==> src/rtl/fp_align_pkg.sv <==
// rtl/fp_align_pkg.sv - shared types and helpers for the mantissa alignment pipe
package fp_align_pkg;

  typedef enum logic [1:0] {
    RM_RNE = 2'd0,
    RM_RTZ = 2'd1,
    RM_RUP = 2'd2,
    RM_RDN = 2'd3
  } rm_e;

  // Shifts of at least MANT_W + SAT_OFS push the hidden bit past the round position.
  localparam int SAT_OFS = 3;

  // Magnitude of a sign-extended two's-complement value; the most negative input stays exact.
  function automatic logic [31:0] abs_diff(input logic [31:0] d);
    return (d ^ {32{d[31]}}) + {31'b0, d[31]};
  endfunction

endpackage

==> src/rtl/fp_sticky_shift.sv <==
// rtl/fp_sticky_shift.sv - log2-stage right barrel shifter collecting shifted-out bits as sticky
module fp_sticky_shift #(
  parameter int W  = 26,
  parameter int SW = $clog2(W)
) (
  input  logic [W-1:0]  vec_in,
  input  logic [SW-1:0] amt,
  output logic [W-1:0]  vec_out,
  output logic          sticky
);

  logic [W-1:0] stage [SW+1];
  logic         st    [SW+1];

  assign stage[0] = vec_in;
  assign st[0]    = 1'b0;

  for (genvar k = 0; k < SW; k++) begin : g_stage
    localparam int SH = 1 << k;
    if (SH >= W) begin : g_all
      assign stage[k+1] = amt[k] ? '0 : stage[k];
      assign st[k+1]    = st[k] | (amt[k] & (|stage[k]));
    end else begin : g_part
      assign stage[k+1] = amt[k] ? (stage[k] >> SH) : stage[k];
      assign st[k+1]    = st[k] | (amt[k] & (|stage[k][SH-1:0]));
    end
  end

  assign vec_out = stage[SW];
  assign sticky  = st[SW];

endmodule

==> src/rtl/fp_align_shift_pipe.sv <==
// rtl/fp_align_shift_pipe.sv - two-stage significand alignment shifter with G/R/S and optional rounding
module fp_align_shift_pipe
  import fp_align_pkg::*;
#(
  parameter int MANT_W = 23,
  parameter int EXP_W  = 8,
  parameter int TAG_W  = 4
) (
  input  logic              clk,
  input  logic              rst_n,
  input  logic              in_valid,
  output logic              in_ready,
  input  logic [MANT_W-1:0] in_mant,
  input  logic              in_hidden,
  input  logic [EXP_W-1:0]  in_diff,
  input  logic              in_round_en,
  input  logic [1:0]        in_rm,
  input  logic              in_sign,
  input  logic [TAG_W-1:0]  in_tag,
  output logic              out_valid,
  input  logic              out_ready,
  output logic [MANT_W:0]   out_mant,
  output logic              out_guard,
  output logic              out_round,
  output logic              out_sticky,
  output logic              out_carry,
  output logic              out_inexact,
  output logic [TAG_W-1:0]  out_tag
);

  localparam int SIG_W   = MANT_W + 1;
  localparam int VEC_W   = MANT_W + 3;
  localparam int AMT_W   = EXP_W + 1;
  localparam int SH_W    = $clog2(VEC_W);
  localparam int SAT_AMT = MANT_W + SAT_OFS;

  logic              s1_valid, s2_valid, s1_load, s2_load;
  logic [MANT_W-1:0] s1_mant;
  logic              s1_hidden, s1_round_en, s1_sign;
  logic [AMT_W-1:0]  s1_amt;
  rm_e               s1_rm;
  logic [TAG_W-1:0]  s1_tag;
  logic [AMT_W-1:0]  in_amt;

  assign s2_load   = !s2_valid || out_ready;
  assign s1_load   = !s1_valid || s2_load;
  assign in_ready  = s1_load;
  assign out_valid = s2_valid;
  assign in_amt    = AMT_W'(abs_diff(32'(signed'(in_diff))));

  always_ff @(posedge clk or negedge rst_n) begin
    if (!rst_n) begin
      s1_valid    <= 1'b0;
      s1_mant     <= '0;
      s1_hidden   <= 1'b0;
      s1_amt      <= '0;
      s1_round_en <= 1'b0;
      s1_rm       <= RM_RNE;
      s1_sign     <= 1'b0;
      s1_tag      <= '0;
    end else if (s1_load) begin
      s1_valid    <= in_valid;
      s1_mant     <= in_mant;
      s1_hidden   <= in_hidden;
      s1_amt      <= in_amt;
      s1_round_en <= in_round_en;
      s1_rm       <= rm_e'(in_rm);
      s1_sign     <= in_sign;
      s1_tag      <= in_tag;
    end
  end

  logic [VEC_W-1:0] sh_out;
  logic             sh_sticky;

  fp_sticky_shift #(.W(VEC_W), .SW(SH_W)) u_shift (
    .vec_in  ({s1_hidden, s1_mant, 2'b00}),
    .amt     (s1_amt[SH_W-1:0]),
    .vec_out (sh_out),
    .sticky  (sh_sticky)
  );

  logic             sat, al_g, al_r, al_s, inexact, inc;
  logic [SIG_W-1:0] al_mant;
  logic [SIG_W:0]   sum;

  always_comb begin
    sat     = (s1_amt >= AMT_W'(SAT_AMT));
    al_mant = sat ? '0 : sh_out[VEC_W-1:2];
    al_g    = !sat && sh_out[1];
    al_r    = !sat && sh_out[0];
    al_s    = sat ? (s1_hidden || (|s1_mant)) : sh_sticky;
    inexact = al_g || al_r || al_s;
    inc     = 1'b0;
    case (s1_rm)
      RM_RNE: inc = al_g && (al_r || al_s || al_mant[0]);
      RM_RTZ: inc = 1'b0;
      RM_RUP: inc = inexact && !s1_sign;
      RM_RDN: inc = inexact && s1_sign;
    endcase
    sum = {1'b0, al_mant} + {{SIG_W{1'b0}}, inc};
  end

  always_ff @(posedge clk or negedge rst_n) begin
    if (!rst_n) begin
      s2_valid    <= 1'b0;
      out_mant    <= '0;
      out_guard   <= 1'b0;
      out_round   <= 1'b0;
      out_sticky  <= 1'b0;
      out_carry   <= 1'b0;
      out_inexact <= 1'b0;
      out_tag     <= '0;
    end else if (s2_load) begin
      s2_valid    <= s1_valid;
      out_tag     <= s1_tag;
      out_inexact <= inexact;
      if (s1_round_en) begin
        out_mant   <= sum[SIG_W-1:0];
        out_carry  <= sum[SIG_W];
        out_guard  <= 1'b0;
        out_round  <= 1'b0;
        out_sticky <= 1'b0;
      end else begin
        out_mant   <= al_mant;
        out_carry  <= 1'b0;
        out_guard  <= al_g;
        out_round  <= al_r;
        out_sticky <= al_s;
      end
    end
  end

endmodule

==> config.mk <==
export PLATFORM = ihp-sg13g2
export DESIGN_NAME = fp_align_shift_pipe
export DESIGN_NICKNAME = d
export VERILOG_FILES = /design/src/rtl/fp_align_pkg.sv /design/src/rtl/fp_sticky_shift.sv /design/src/rtl/fp_align_shift_pipe.sv
export SDC_FILE = /design/constraint.sdc
export NUM_CORES = 1
export LEC_CHECK = 0
export BUFFER_PORTS_ARGS = -buffer_cell sg13g2_buf_4
export CAP_MARGIN = 20
export CORE_ASPECT_RATIO = 2
export CORE_UTILIZATION = 54
export DETAILED_ROUTE_END_ITERATION = 6
export GPL_TIMING_DRIVEN = 1
export PLACE_DENSITY = 0.81
export SLEW_MARGIN = 20
export SYNTH_ARGS = -nofsm -noshare
export SYNTH_HDL_FRONTEND = slang
export SYNTH_SLANG_ARGS = --single-unit
==> constraint.sdc <==
create_clock -name clk -period 2.09 [get_ports clk]
set_input_delay 0.418 -clock clk [delete_from_list [all_inputs] [get_ports clk]]
set_output_delay 0.418 -clock clk [all_outputs]
set_load 0.01 [all_outputs]
==> results of run 1 <==
-- layout by cell type, fill, tap and decap left out, types with 4 or more instances in the layout --
| cell | count |
|---|---|
| or3_1 | 7 |
| mux4_1 | 29 |
| buf_8 | 23 |
| nor2_1 | 44 |
| buf_16 | 16 |
| nor3_2 | 10 |
| nor4_2 | 12 |
| nand2b_1 | 14 |
| dfrbpq_1 | 72 |
| or2_1 | 11 |
| a21o_1 | 8 |
| buf_4 | 81 |
| buf_1 | 176 |
| nand3_1 | 20 |
| and4_1 | 6 |
| nand3b_1 | 4 |
| buf_2 | 23 |
| mux2_1 | 83 |
| xor2_1 | 5 |
| xnor2_1 | 17 |
| inv_1 | 20 |
| a21oi_1 | 20 |
| nand2_2 | 5 |
| nor2b_1 | 11 |
| nand2_1 | 49 |
| a221oi_1 | 10 |
| o21ai_1 | 37 |
| nand4_1 | 6 |
| nor3_1 | 19 |
| nor4_1 | 8 |
| and2_1 | 17 |
| a22oi_1 | 9 |
-- flip-flops by register name (all words and copies together), names as in the netlist --
register,cells
out_mant,24
s1_mant,23
s1_amt,8
out_tag,4
s1_tag,4
s1_rm,2
out_guard,1
out_inexact,1
out_round,1
out_sticky,1
out_valid,1
s1_hidden,1
s1_round_en,1
s1_sign,1
s1_valid,1
-- critical path: stages (launching register included) --
cell,delay (ns)
dfrbpq_2,0.27
buf_8,0.12
mux2_2,0.20
a221oi_1,0.27
a21o_1,0.18
a221oi_1,0.06
nor4_2,0.21
a21oi_2,0.10
a221oi_1,0.18
buf_4,0.18
buf_8,0.10
nor3_2,0.03
xnor2_1,0.12
o21ai_1,0.11
-- per-stage QoR --
| step | instance area [um^2] | utilization (%) | power (uW) |
|---|---|---|---|
| after floorplan | 10600 | - | 3120 |
| after CTS | 14000 | 71.8 | 5450 |
| after detailed placement | 12800 | 65.7 | 3700 |
| after global routing | 14000 | 72.3 | 5680 |
| after global placement | 12800 | 65.7 | 3640 |
| final | 14000 | 72.3 | 5490 |
-- logic make-up (layout without fill, tap and decap cells) --
group / after synthesis / count (layout) / synth area share [%]
buf+inv: 82 / 342 / 7.85
xor+xnor: 22 / 22 / 3.01
flops: 74 / 74 / 34.1
simple gates: 251 / 251 / 21.5
compound gates: 87 / 87 / 8.42
other cells: 1 / 1 / 0.0684
mux: 114 / 114 / 25.0
-- per-layer routing --
layer,GRT usage [%],up-vias,part of all wire (%)
Metal1,-,2880,-
Metal5,0,-,0.044
Metal4,5.39,12,18
Metal3,12.8,471,30
Metal2,33.2,2735,52
-- cell type report --
cell class,instances,area [um^2],share of cell area [%]
multi-input combinational,474,6340,45.2
sequential,74,3630,25.8
timing repair buffer,302,3180,22.6
clock buffer,17,749,5.34
inverter,17,102,0.724
clock inverter,6,32.7,0.233
tie,1,7.26,0.0517
-- how the worst min path moves through the flow --
stage	depth (start not counted)	startpoint	slack, ns	to
6_report	1	s1_valid	0.28	out_valid
5_1_grt	3	in_round_en	0.26	s1_round_en
4_1_cts	3	in_round_en	0.26	s1_round_en
3_5_place_dp	1	s1_valid	0.27	out_valid
3_3_place_gp	1	s1_valid	0.27	out_valid
2_1_floorplan	1	s1_valid	0.26	out_valid
-- report_power, final --
| group | internal [uW] | switching, uW | total [uW] |
|---|---|---|---|
| registers | 2070 | 103 | 2170 |
| logic | 873 | 808 | 1680 |
| clock network | 1150 | 488 | 1640 |
| total | 4090 | 1400 | 5490 |
-- timing repair --
action                     CTS  global route
setup buffers               14             4
setup endpoints to repair   24            26
gates resized for setup     44            14
pin swaps                   35            19
==> summary.txt, run 1 <==
Place
  – DP Wirelength: 21.8 mm
  – Final Wtd Congestion: 0.652
  – # port buffers: 77
  – Placed instance count: 854
  – Dpl ws: -0.170 ns

Clock tree
  – CTS H-Tree Depth: 4
  – Worst-skew pair later-pin latency: 0.30 ns
  – CTS max path bufs: 2
  – Hold buffer count at CTS: 0
  – CTS tree: built
  – Clock Root Buffer: buf_8
  – CTS Sinks: 74
  – Clock transition at the registers of the reported paths: 0.03 ns
  – Num CTS Buffers: 17

Synth
  – Sequential fraction of the synthesis area: 34.1%
  – Post-synth top cells: mux2_1, dfrbpq_1, nand2_1, nor2_1
  – Top cells by area, synth: dfrbpq_1, mux2_1, mux4_1
  – Synth warnings: 1
  – Top cell type's share of synthesized area: 34.1%
  – Syn avg cell area: 16.8 um^2
  – #FFs+latches synth: 74
  – Area leader, netlist: dfrbpq_1
  – Synth cell types: 38
  – Post-Syn Area: 0.0106 mm^2
  – Post-synthesis instance total: 631
  – Syn Nets: 675
  – Top-count cell post-synth: mux2_1
  – Prevailing post-synth register cell: dfrbpq_1

GRT
  – Overflow after GRT: 0
  – Vias in the first global route: 5,920
  – First-pass GRT wire length: 41.5 mm
  – GRT Total Usage: 12.1%
  – Largest net degree at the start of global routing: 17
  – Initial antenna violation count: 0

Worst setup path
  – Crit path launch: s1_amt[1]
  – CP Capture Point: out_mant[20]
  – R2R Path End: out_mant[20]
  – Reg-to-reg slack, setup: -0.17 ns
  – Critical Path Sink Type: flip-flop
  – Crit path DAT: 2.43 ns
  – Crit path launch type: flip-flop
  – Maximum net fanout on the critical path: 8
  – Reg2Reg Depth: 13
  – WP data required: 2.25 ns
  – Worst R2R Start: s1_amt[1]
  – Setup CP Type: reg2reg

Routing
  – DRC: 0
  – 1st-iter DRT viols: 653
  – Routed wire per std cell: 30.9 um
  – Metal2 Wirelength: 14.2 mm
  – First drt pass iteration count: 5
  – DR WL Metal3: 8.32 mm
  – Via/cell ratio: 6.84
  – Final wirelength: 27.5 mm
  – Via count: 6,098
  – ANT nets after route: 0
  – Metal4 WL: 4.92 mm

STA
  – Worst Tran Pin Value: 0.271 ns
  – Tcrit/Tclk final: 108%
  – Final max-slew violation count: 0
  – Tmin final: 2.26 ns
  – Final hold viol count: 0
  – Slew HR: 89.2%
  – Fmax: 442 MHz
  – Setup violation total in the final timing report: 24
  – Setup TNS Final: -3.01 ns
  – Layout Skew: 0.0103 ns
  – Final worst slack: -0.174 ns
  – Min Hold Slack: 0.281 ns
  – Max-fanout violation count: 1
  – RSZ-0062 raised after global routing: yes

Die
  – Top Ports: 79
  – Die X: 134 um
  – Initial Util: 54.6%
  – Well Taps: 0
  – Std-Cell Rows: 52
  – Die Ht: 233 um
  – CORE AREA: 0.0194 mm^2
  – Die area: 0.0313 mm^2

Finish
  – Final net count: 931
  – Final Non-Filler Cells: 891
  – Layout fillers: 865
  – Area Overhead vs Synth: 32.3%
  – Share of layout cells above drive strength 1: 20.5%
  – Diodes inserted: 0

Outcome
  – Failing checks: max-fanout violations, negative setup slack
  – Run status: finished, violations left

Min path
  – HP Class: reg2reg

Power and ir drop
  – Pwr/cell area: 391 mW/mm^2
  – Leak pwr: 0.457 uW
  – VDD IR max: 4.93 mV

Run
  – Maxcap violations: 0
No activity file was read; power rests on OpenSTA's default activity.
==> inputs of run 2 (changes only) <==
--- a/config.mk
+++ b/config.mk
@@ -12,6 +12,7 @@
 export DETAILED_ROUTE_END_ITERATION = 6
 export GPL_TIMING_DRIVEN = 1
 export PLACE_DENSITY = 0.81
+export REMOVE_ABC_BUFFERS = 1
 export SLEW_MARGIN = 20
 export SYNTH_ARGS = -nofsm -noshare
 export SYNTH_HDL_FRONTEND = slang
==> run 2 against run 1 <==
Compared with the run above:
- the flow still finishes with violations (max-fanout violations, negative setup slack)
- global-route usage down 0.54 points
- utilization shrank 1.7 points
- register-to-register slack better by 0.06 ns
- clock skew increased by 0.00053 ns
- critical path type unchanged
==> summary.txt, run 2 (synthesis gave the netlist of run 1 again) <==
Min path
  – Hold path endpoint: out_mant[6] (was out_valid)
  – Hold_sp: out_mant[6] (was s1_valid)
  – HP Class: reg2reg (unchanged)
  – Worst hold path depth: 2 (was 1)

Die
  – Initial Util: 54.6% (unchanged)
  – Well Taps: 0 (unchanged)
  – Die area: 0.0313 mm^2 (unchanged)
  – Die X: 134 um (unchanged)
  – Top Ports: 79 (unchanged)
  – CORE AREA: 0.0194 mm^2 (unchanged)
  – Std-Cell Rows: 52 (unchanged)
  – Die Ht: 233 um (unchanged)

Outcome
  – Run status: finished, violations left (unchanged)
  – Failing checks: max-fanout violations, negative setup slack (unchanged)

Worst setup path
  – Crit path launch type: flip-flop (unchanged)
  – Crit path DAT: 2.37 ns (was 2.43 ns)
  – Reg-to-reg slack, setup: -0.11 ns (was -0.17 ns)
  – R2R Path End: out_mant[6] (was out_mant[20])
  – Maximum net fanout on the critical path: 8 (unchanged)
  – Setup CP Type: reg2reg (unchanged)
  – Reg2Reg Depth: 13 (unchanged)
  – Worst R2R Start: s1_amt[1] (unchanged)
  – WP data required: 2.26 ns (was 2.25 ns)
  – Critical Path Sink Type: flip-flop (unchanged)

Clock tree
  – Num CTS Buffers: 17 (unchanged)
  – CTS max path bufs: 2 (unchanged)
  – Clock transition at the registers of the reported paths: 0.03 ns (about the same)
  – Clock Root Buffer: buf_8 (unchanged)
  – Worst-skew pair later-pin latency: 0.30 ns (about the same)
  – CTS tree: built (unchanged)
  – CTS H-Tree Depth: 4 (unchanged)
  – CTS Sinks: 74 (unchanged)

STA
  – Slew HR: 88.9% (was 89.2%)
  – Setup violation total in the final timing report: 24 (unchanged)
  – Min Hold Slack: 0.289 ns (was 0.281 ns)
  – RSZ-0062 raised after global routing: yes (unchanged)
  – Fmax: 454 MHz (was 442 MHz)
  – Tcrit/Tclk final: 105% (was 108%)
  – Final max-slew violation count: 0 (unchanged)
  – Setup TNS Final: -1.74 ns (was -3.01 ns)
  – Worst Tran Pin Value: 0.278 ns (was 0.271 ns)
  – Layout Skew: 0.0109 ns (was 0.0103 ns)
  – Final worst slack: -0.112 ns (was -0.174 ns)
  – Tmin final: 2.20 ns (was 2.26 ns)
  – Final hold viol count: 0 (unchanged)
  – Max-fanout violation count: 1 (unchanged)

Routing
  – Routed wire per std cell: 30.7 um (was 30.9 um)
  – DRC: 0 (unchanged)
  – Via/cell ratio: 7.03 (was 6.84)
  – Final wirelength: 26.7 mm (was 27.5 mm)
  – 1st-iter DRT viols: 551 (was 653)
  – Via count: 6,111 (was 6,098)
  – First drt pass iteration count: 5 (unchanged)
  – ANT nets after route: 0 (unchanged)

Run
  – Maxcap violations: 0 (unchanged)

Place
  – DP Area: 0.0126 mm^2 (was 0.0128 mm^2)
  – # port buffers: 77 (unchanged)
  – DP Wirelength: 21.2 mm (was 21.8 mm)
  – Dpl ws: -0.146 ns (was -0.170 ns)
  – Final Wtd Congestion: 0.582 (was 0.652)

Finish
  – Share of layout cells above drive strength 1: 18.3% (was 20.5%)
  – Most frequent cells in the layout: buf_1, buf_4, mux2_1, dfrbpq_1, nand2_1 (was buf_1, mux2_1, buf_4, dfrbpq_1, nand2_1)
  – Diodes inserted: 0 (unchanged)
  – Final Cell Area: 0.0137 mm^2 (was 0.0140 mm^2)
  – Number of flip-flops in the largest register: 24 (unchanged)
  – Biggest regs: out_mant x24, s1_mant x23, s1_amt x8 (unchanged)
  – Top reg by flops: out_mant (unchanged)
  – Area Overhead vs Synth: 29.1% (was 32.3%)
  – Final net count: 909 (was 931)
  – Commonest non-fill, non-tap cell in the layout: buf_1 (unchanged)

GRT
  – Overflow after GRT: 0 (unchanged)
  – Largest net degree at the start of global routing: 17 (unchanged)
  – First-pass GRT wire length: 40.2 mm (was 41.5 mm)
  – Vias in the first global route: 5,727 (was 5,920)
  – Initial antenna violation count: 0 (unchanged)
  – GRT Total Usage: 11.6% (was 12.1%)

Power and ir drop
  – Pwr/cell area: 395 mW/mm^2 (was 391 mW/mm^2)
  – Power Total: 5410 uW (was 5490 uW)
  – Leak pwr: 0.469 uW (was 0.457 uW)
  – VDD IR max: 6.49 mV (was 4.93 mV)
-- run 2: cell count changes in the layout (fill, tap and decap cells not counted), moves of 4 or more --
cell    change
buf_1       -8
buf_2       -8
buf_8      -11
nor3_1      +4
nor3_2      -4
nor4_1      +4
nor4_2      -4
-- run 2: power by group --
part / switching [uW] / internal, uW / total (uW)
logic: 770 / 826 / 1600
clock network: 488 / 1150 / 1640
registers: 107 / 2070 / 2170
total: 1370 / 4040 / 5410
-- run 2: stage by stage --
| stage | instances | utilization [%] |
|---|---|---|
| after floorplan | 566 | - |
| after detailed placement | 834 | 65.0 |
| final | 869 | 70.5 |
| after CTS | 864 | 69.9 |
| after global routing | 869 | 70.5 |
| after global placement | 834 | 65.0 |
-- run 2: how the worst max path moves through the flow --
stage,from,to,slack (ns),cells after the start
detailed placement,s1_amt[1],out_mant[21],-0.15,13
global route,s1_amt[1],out_mant[9],-0.23,14
CTS,s1_amt[1],out_mant[8],-0.06,13
floorplan,s1_amt[1],out_mant[8],-1.40,10
global placement,s1_amt[1],out_mant[13],-0.07,15
finish,s1_amt[1],out_mant[6],-0.11,13
-- run 2: worst max-delay path, stage by stage, from the launching register on --
cell,delay [ns]
dfrbpq_2,0.21
buf_8,0.11
mux2_1,0.19
mux2_2,0.15
a221oi_1,0.28
nand3_1,0.17
nor4_2,0.17
a21oi_2,0.09
a221oi_1,0.15
buf_4,0.16
buf_1,0.12
nor3_1,0.08
xnor2_1,0.10
o21ai_1,0.08
-- run 2: repair_timing --
action	CTS	global route
resized for setup	19	11
pin swaps	13	10
setup endpoints to repair	24	24
hold buffers	0	0
setup buffers	7	5
-- run 2: cell type report --
| cell class | count | area, um^2 |
|---|---|---|
| clock inverter | 6 | 32.7 |
| multi-input combinational | 474 | 6260 |
| clock buffer | 17 | 749 |
| inverter | 17 | 102 |
| timing repair buffer | 280 | 2920 |
| fill | 893 | 5730 |
| tie | 1 | 7.26 |
| sequential | 74 | 3630 |
-- run 2: layer usage --
layer / global-route usage (%) / wire, um
Metal5: 0 / 33
Metal4: 3.57 / 4200
Metal3: 12.2 / 8270
Metal2: 33.4 / 14200
==> inputs of run 3 (changes only) <==
--- a/config.mk
+++ b/config.mk
@@ -9,6 +9,7 @@
 export CAP_MARGIN = 20
 export CORE_ASPECT_RATIO = 2
 export CORE_UTILIZATION = 54
+export CTS_BUF_LIST = sg13g2_buf_16
 export DETAILED_ROUTE_END_ITERATION = 6
 export GPL_TIMING_DRIVEN = 1
 export PLACE_DENSITY = 0.81
==> run 3 against run 2 <==
Compared with the run above:
- the flow still finishes with violations (max-fanout violations, negative setup slack)
- clock skew is essentially flat
- via count is essentially flat
- first-iteration DRC count shrank 3.3%
- setup slack gained 0.011 ns
- critical path type unchanged
- critical endpoint is now out_mant[8]
- largest power group unchanged
==> summary.txt, run 3 (synthesis gave the netlist of run 1 again) <==
Finish
  – Most frequent cells in the layout: buf_1, mux2_1, buf_4, dfrbpq_1, nand2_1 (was buf_1, buf_4, mux2_1, dfrbpq_1, nand2_1)
  – Final net count: 912 (was 909)
  – Share of layout cells above drive strength 1: 19.6% (was 18.3%)
  – Final Non-Filler Cells: 872 (was 869)
  – Number of flip-flops in the largest register: 24 (unchanged)
  – Layout fillers: 872 (was 893)
  – Diodes inserted: 0 (unchanged)
  – Top reg by flops: out_mant (unchanged)
  – Biggest regs: out_mant x24, s1_mant x23, s1_amt x8 (unchanged)
  – Area Overhead vs Synth: 30.3% (was 29.1%)
  – Commonest non-fill, non-tap cell in the layout: buf_1 (unchanged)

Clock tree
  – CTS H-Tree Depth: 4 (unchanged)
  – Hold buffer count at CTS: 0 (unchanged)
  – Clock Root Buffer: buf_16 (was buf_8)
  – CTS Sinks: 74 (unchanged)
  – Worst-skew pair later-pin latency: 0.22 ns (was 0.30 ns)
  – Num CTS Buffers: 17 (unchanged)
  – CTS max path bufs: 2 (unchanged)
  – CTS tree: built (unchanged)
  – Clock transition at the registers of the reported paths: 0.03 ns (about the same)

Die
  – Initial Util: 54.6% (unchanged)
  – Die Ht: 233 um (unchanged)
  – Std-Cell Rows: 52 (unchanged)
  – Well Taps: 0 (unchanged)
  – Die area: 0.0313 mm^2 (unchanged)
  – CORE AREA: 0.0194 mm^2 (unchanged)
  – Die X: 134 um (unchanged)
  – Top Ports: 79 (unchanged)

Worst setup path
  – WP data required: 2.18 ns (was 2.26 ns)
  – WP buf/inv: 6 (was 3)
  – Crit-path most repeated cell: buf_8 (was a221oi_1)
  – Crit path launch type: flip-flop (unchanged)
  – Reg2Reg Depth: 15 (was 13)
  – Crit path DAT: 2.28 ns (was 2.37 ns)
  – CP Cell Sequence: buf_8 -> inv_2 -> buf_2 -> buf_8 -> mux2_1 -> nor3_1 -> a22oi_1 -> o21ai_1 -> a21oi_1 -> a221oi_1 -> buf_4 -> buf_8 -> nor4_2 -> xnor2_1 -> mux2_1 (was buf_8 -> mux2_1 -> mux2_2 -> a221oi_1 -> nand3_1 -> nor4_2 -> a21oi_2 -> a221oi_1 -> buf_4 -> buf_1 -> nor3_1 -> xnor2_1 -> o21ai_1)
  – Maximum net fanout on the critical path: 8 (unchanged)
  – Worst path max stage delay: 0.19 ns (was 0.28 ns)
  – Worst R2R Start: s1_amt[0] (was s1_amt[1])
  – Reg-to-reg slack, setup: -0.10 ns (was -0.11 ns)
  – Critical Path Sink Type: flip-flop (unchanged)
  – Slowest-stage cell, CP: buf_2 (was a221oi_1)
  – R2R Path End: out_mant[8] (was out_mant[6])
  – Top delay family on crit path: buffers and inverters (was compound AO/OA/AOI/OAI gates)
  – Setup CP Type: reg2reg (unchanged)
  – Crit path launch: s1_amt[0] (was s1_amt[1])
  – Critical path depth: 15 (was 13)
  – CP Capture Point: out_mant[8] (was out_mant[6])

STA
  – Layout Skew: 0.0108 ns (was 0.0109 ns)
  – Tcrit/Tclk final: 105% (about the same)
  – Worst Tran Pin Value: 0.248 ns (was 0.278 ns)
  – Final worst slack: -0.100 ns (was -0.112 ns)
  – Final max-slew violation count: 0 (unchanged)
  – Final hold viol count: 0 (unchanged)
  – Setup TNS Final: -1.62 ns (was -1.74 ns)
  – Slew HR: 90.1% (was 88.9%)
  – Fmax: 457 MHz (was 454 MHz)
  – Tmin final: 2.19 ns (was 2.20 ns)
  – Setup violation total in the final timing report: 24 (unchanged)
  – Min Hold Slack: 0.287 ns (was 0.289 ns)
  – Max-fanout violation count: 1 (unchanged)
  – RSZ-0062 raised after global routing: yes (unchanged)

GRT
  – First-pass GRT wire length: 40.3 mm (was 40.2 mm)
  – Overflow after GRT: 0 (unchanged)
  – Largest net degree at the start of global routing: 17 (unchanged)
  – Vias in the first global route: 5,716 (was 5,727)
  – GRT Total Usage: 11.7% (was 11.6%)
  – Initial antenna violation count: 0 (unchanged)

Power and ir drop
  – Leak pwr: 0.467 uW (was 0.469 uW)
  – Psw: 1370 uW (about the same)
  – Pwr/cell area: 395 mW/mm^2 (about the same)
  – Seq pwr share: 39.8% (was 40.1%)
  – Combinational share of power: 29.7% (was 29.5%)
  – Clock power share: 30.5% (was 30.4%)
  – Switching Share: 25.1% (was 25.2%)
  – Int Power: 4090 uW (was 4040 uW)
  – VDD IR max: 13.2 mV (was 6.49 mV)

Place
  – Final Wtd Congestion: 0.582 (unchanged)
  – # port buffers: 77 (unchanged)
  – DP Wirelength: 21.2 mm (unchanged)
  – Placed instance count: 834 (unchanged)

Min path
  – HP Class: reg2reg (unchanged)

Routing
  – 1st-iter DRT viols: 533 (was 551)
  – ANT nets after route: 0 (unchanged)
  – Final wirelength: 27.0 mm (was 26.7 mm)
  – DRC: 0 (unchanged)
  – Via/cell ratio: 7.01 (was 7.03)
  – Via count: 6,113 (was 6,111)
  – Routed wire per std cell: 30.9 um (was 30.7 um)
  – First drt pass iteration count: 4 (was 5)

Run
  – Maxcap violations: 0 (unchanged)

Outcome
  – Failing checks: max-fanout violations, negative setup slack (unchanged)
  – Run status: finished, violations left (unchanged)
==> run 3: metal layers <==
metal	routed length (um)	vias to the layer above	GRT usage, %
Metal5	9	-	0
Metal4	4280	4	3.38
Metal3	8340	473	12.2
Metal2	14300	2785	33.8
Metal1	-	2851	-
==> run 3: per-stage QoR <==
stage / power, uW / area (um^2) / setup WS (ns) / util, %
after global placement: 3620 / 12600 / -0.0717 / 65.0
after floorplan: 3030 / 9880 / -1.40 / -
after global routing: 5650 / 13800 / -0.236 / 71.2
final: 5460 / 13800 / -0.100 / 71.2
after CTS: 5410 / 13600 / -0.0603 / 70.2
after detailed placement: 3670 / 12600 / -0.146 / 65.0
==> run 3: worst min path at each step <==
| stage | end | start | depth (start not counted) | slack, ns |
|---|---|---|---|---|
| final | out_mant[6] | out_mant[6] | 2 | 0.29 |
| after global routing | out_mant[6] | out_mant[6] | 2 | 0.29 |
| after CTS | out_valid | s1_valid | 1 | 0.28 |
| after floorplan | out_valid | s1_valid | 1 | 0.26 |
| after detailed placement | out_valid | s1_valid | 1 | 0.28 |
| after global placement | out_valid | s1_valid | 1 | 0.27 |
==> run 3: power groups by stage <==
stage,registers [uW],logic [uW],clock network (uW)
after floorplan,2220,811,0
after global placement,2170,1440,0
after detailed placement,2180,1490,0
after CTS,2170,1550,1680
after global routing,2190,1720,1740
final,2180,1620,1670
==> run 3: layout make-up <==
class | count | area (um^2) | share of cell area (%)
inverters | 17 | 102 | 0.735
tie cells | 1 | 7.26 | 0.0525
flip-flops and latches | 74 | 3630 | 26.2
clock buffers | 17 | 771 | 5.58
repair buffers | 283 | 2990 | 21.6
multi-input cells | 474 | 6290 | 45.5
clock inverters | 6 | 32.7 | 0.236
==> run 3: what timing repair did <==
action / CTS / global route
setup buffers: 7 / 8
hold endpoints to repair: 0 / 0
pin swaps: 21 / 17
resized for setup: 20 / 24
setup endpoints to repair: 24 / 24
==> run 3: tightest hold or removal path: cells and delay by family, from the launching register on <==
family / cells / cell delay, ns
AOI/OAI and AO/OA: 1 / 0.04
DFF: 1 / 0.17
and+or+nand+nor: 1 / 0.04
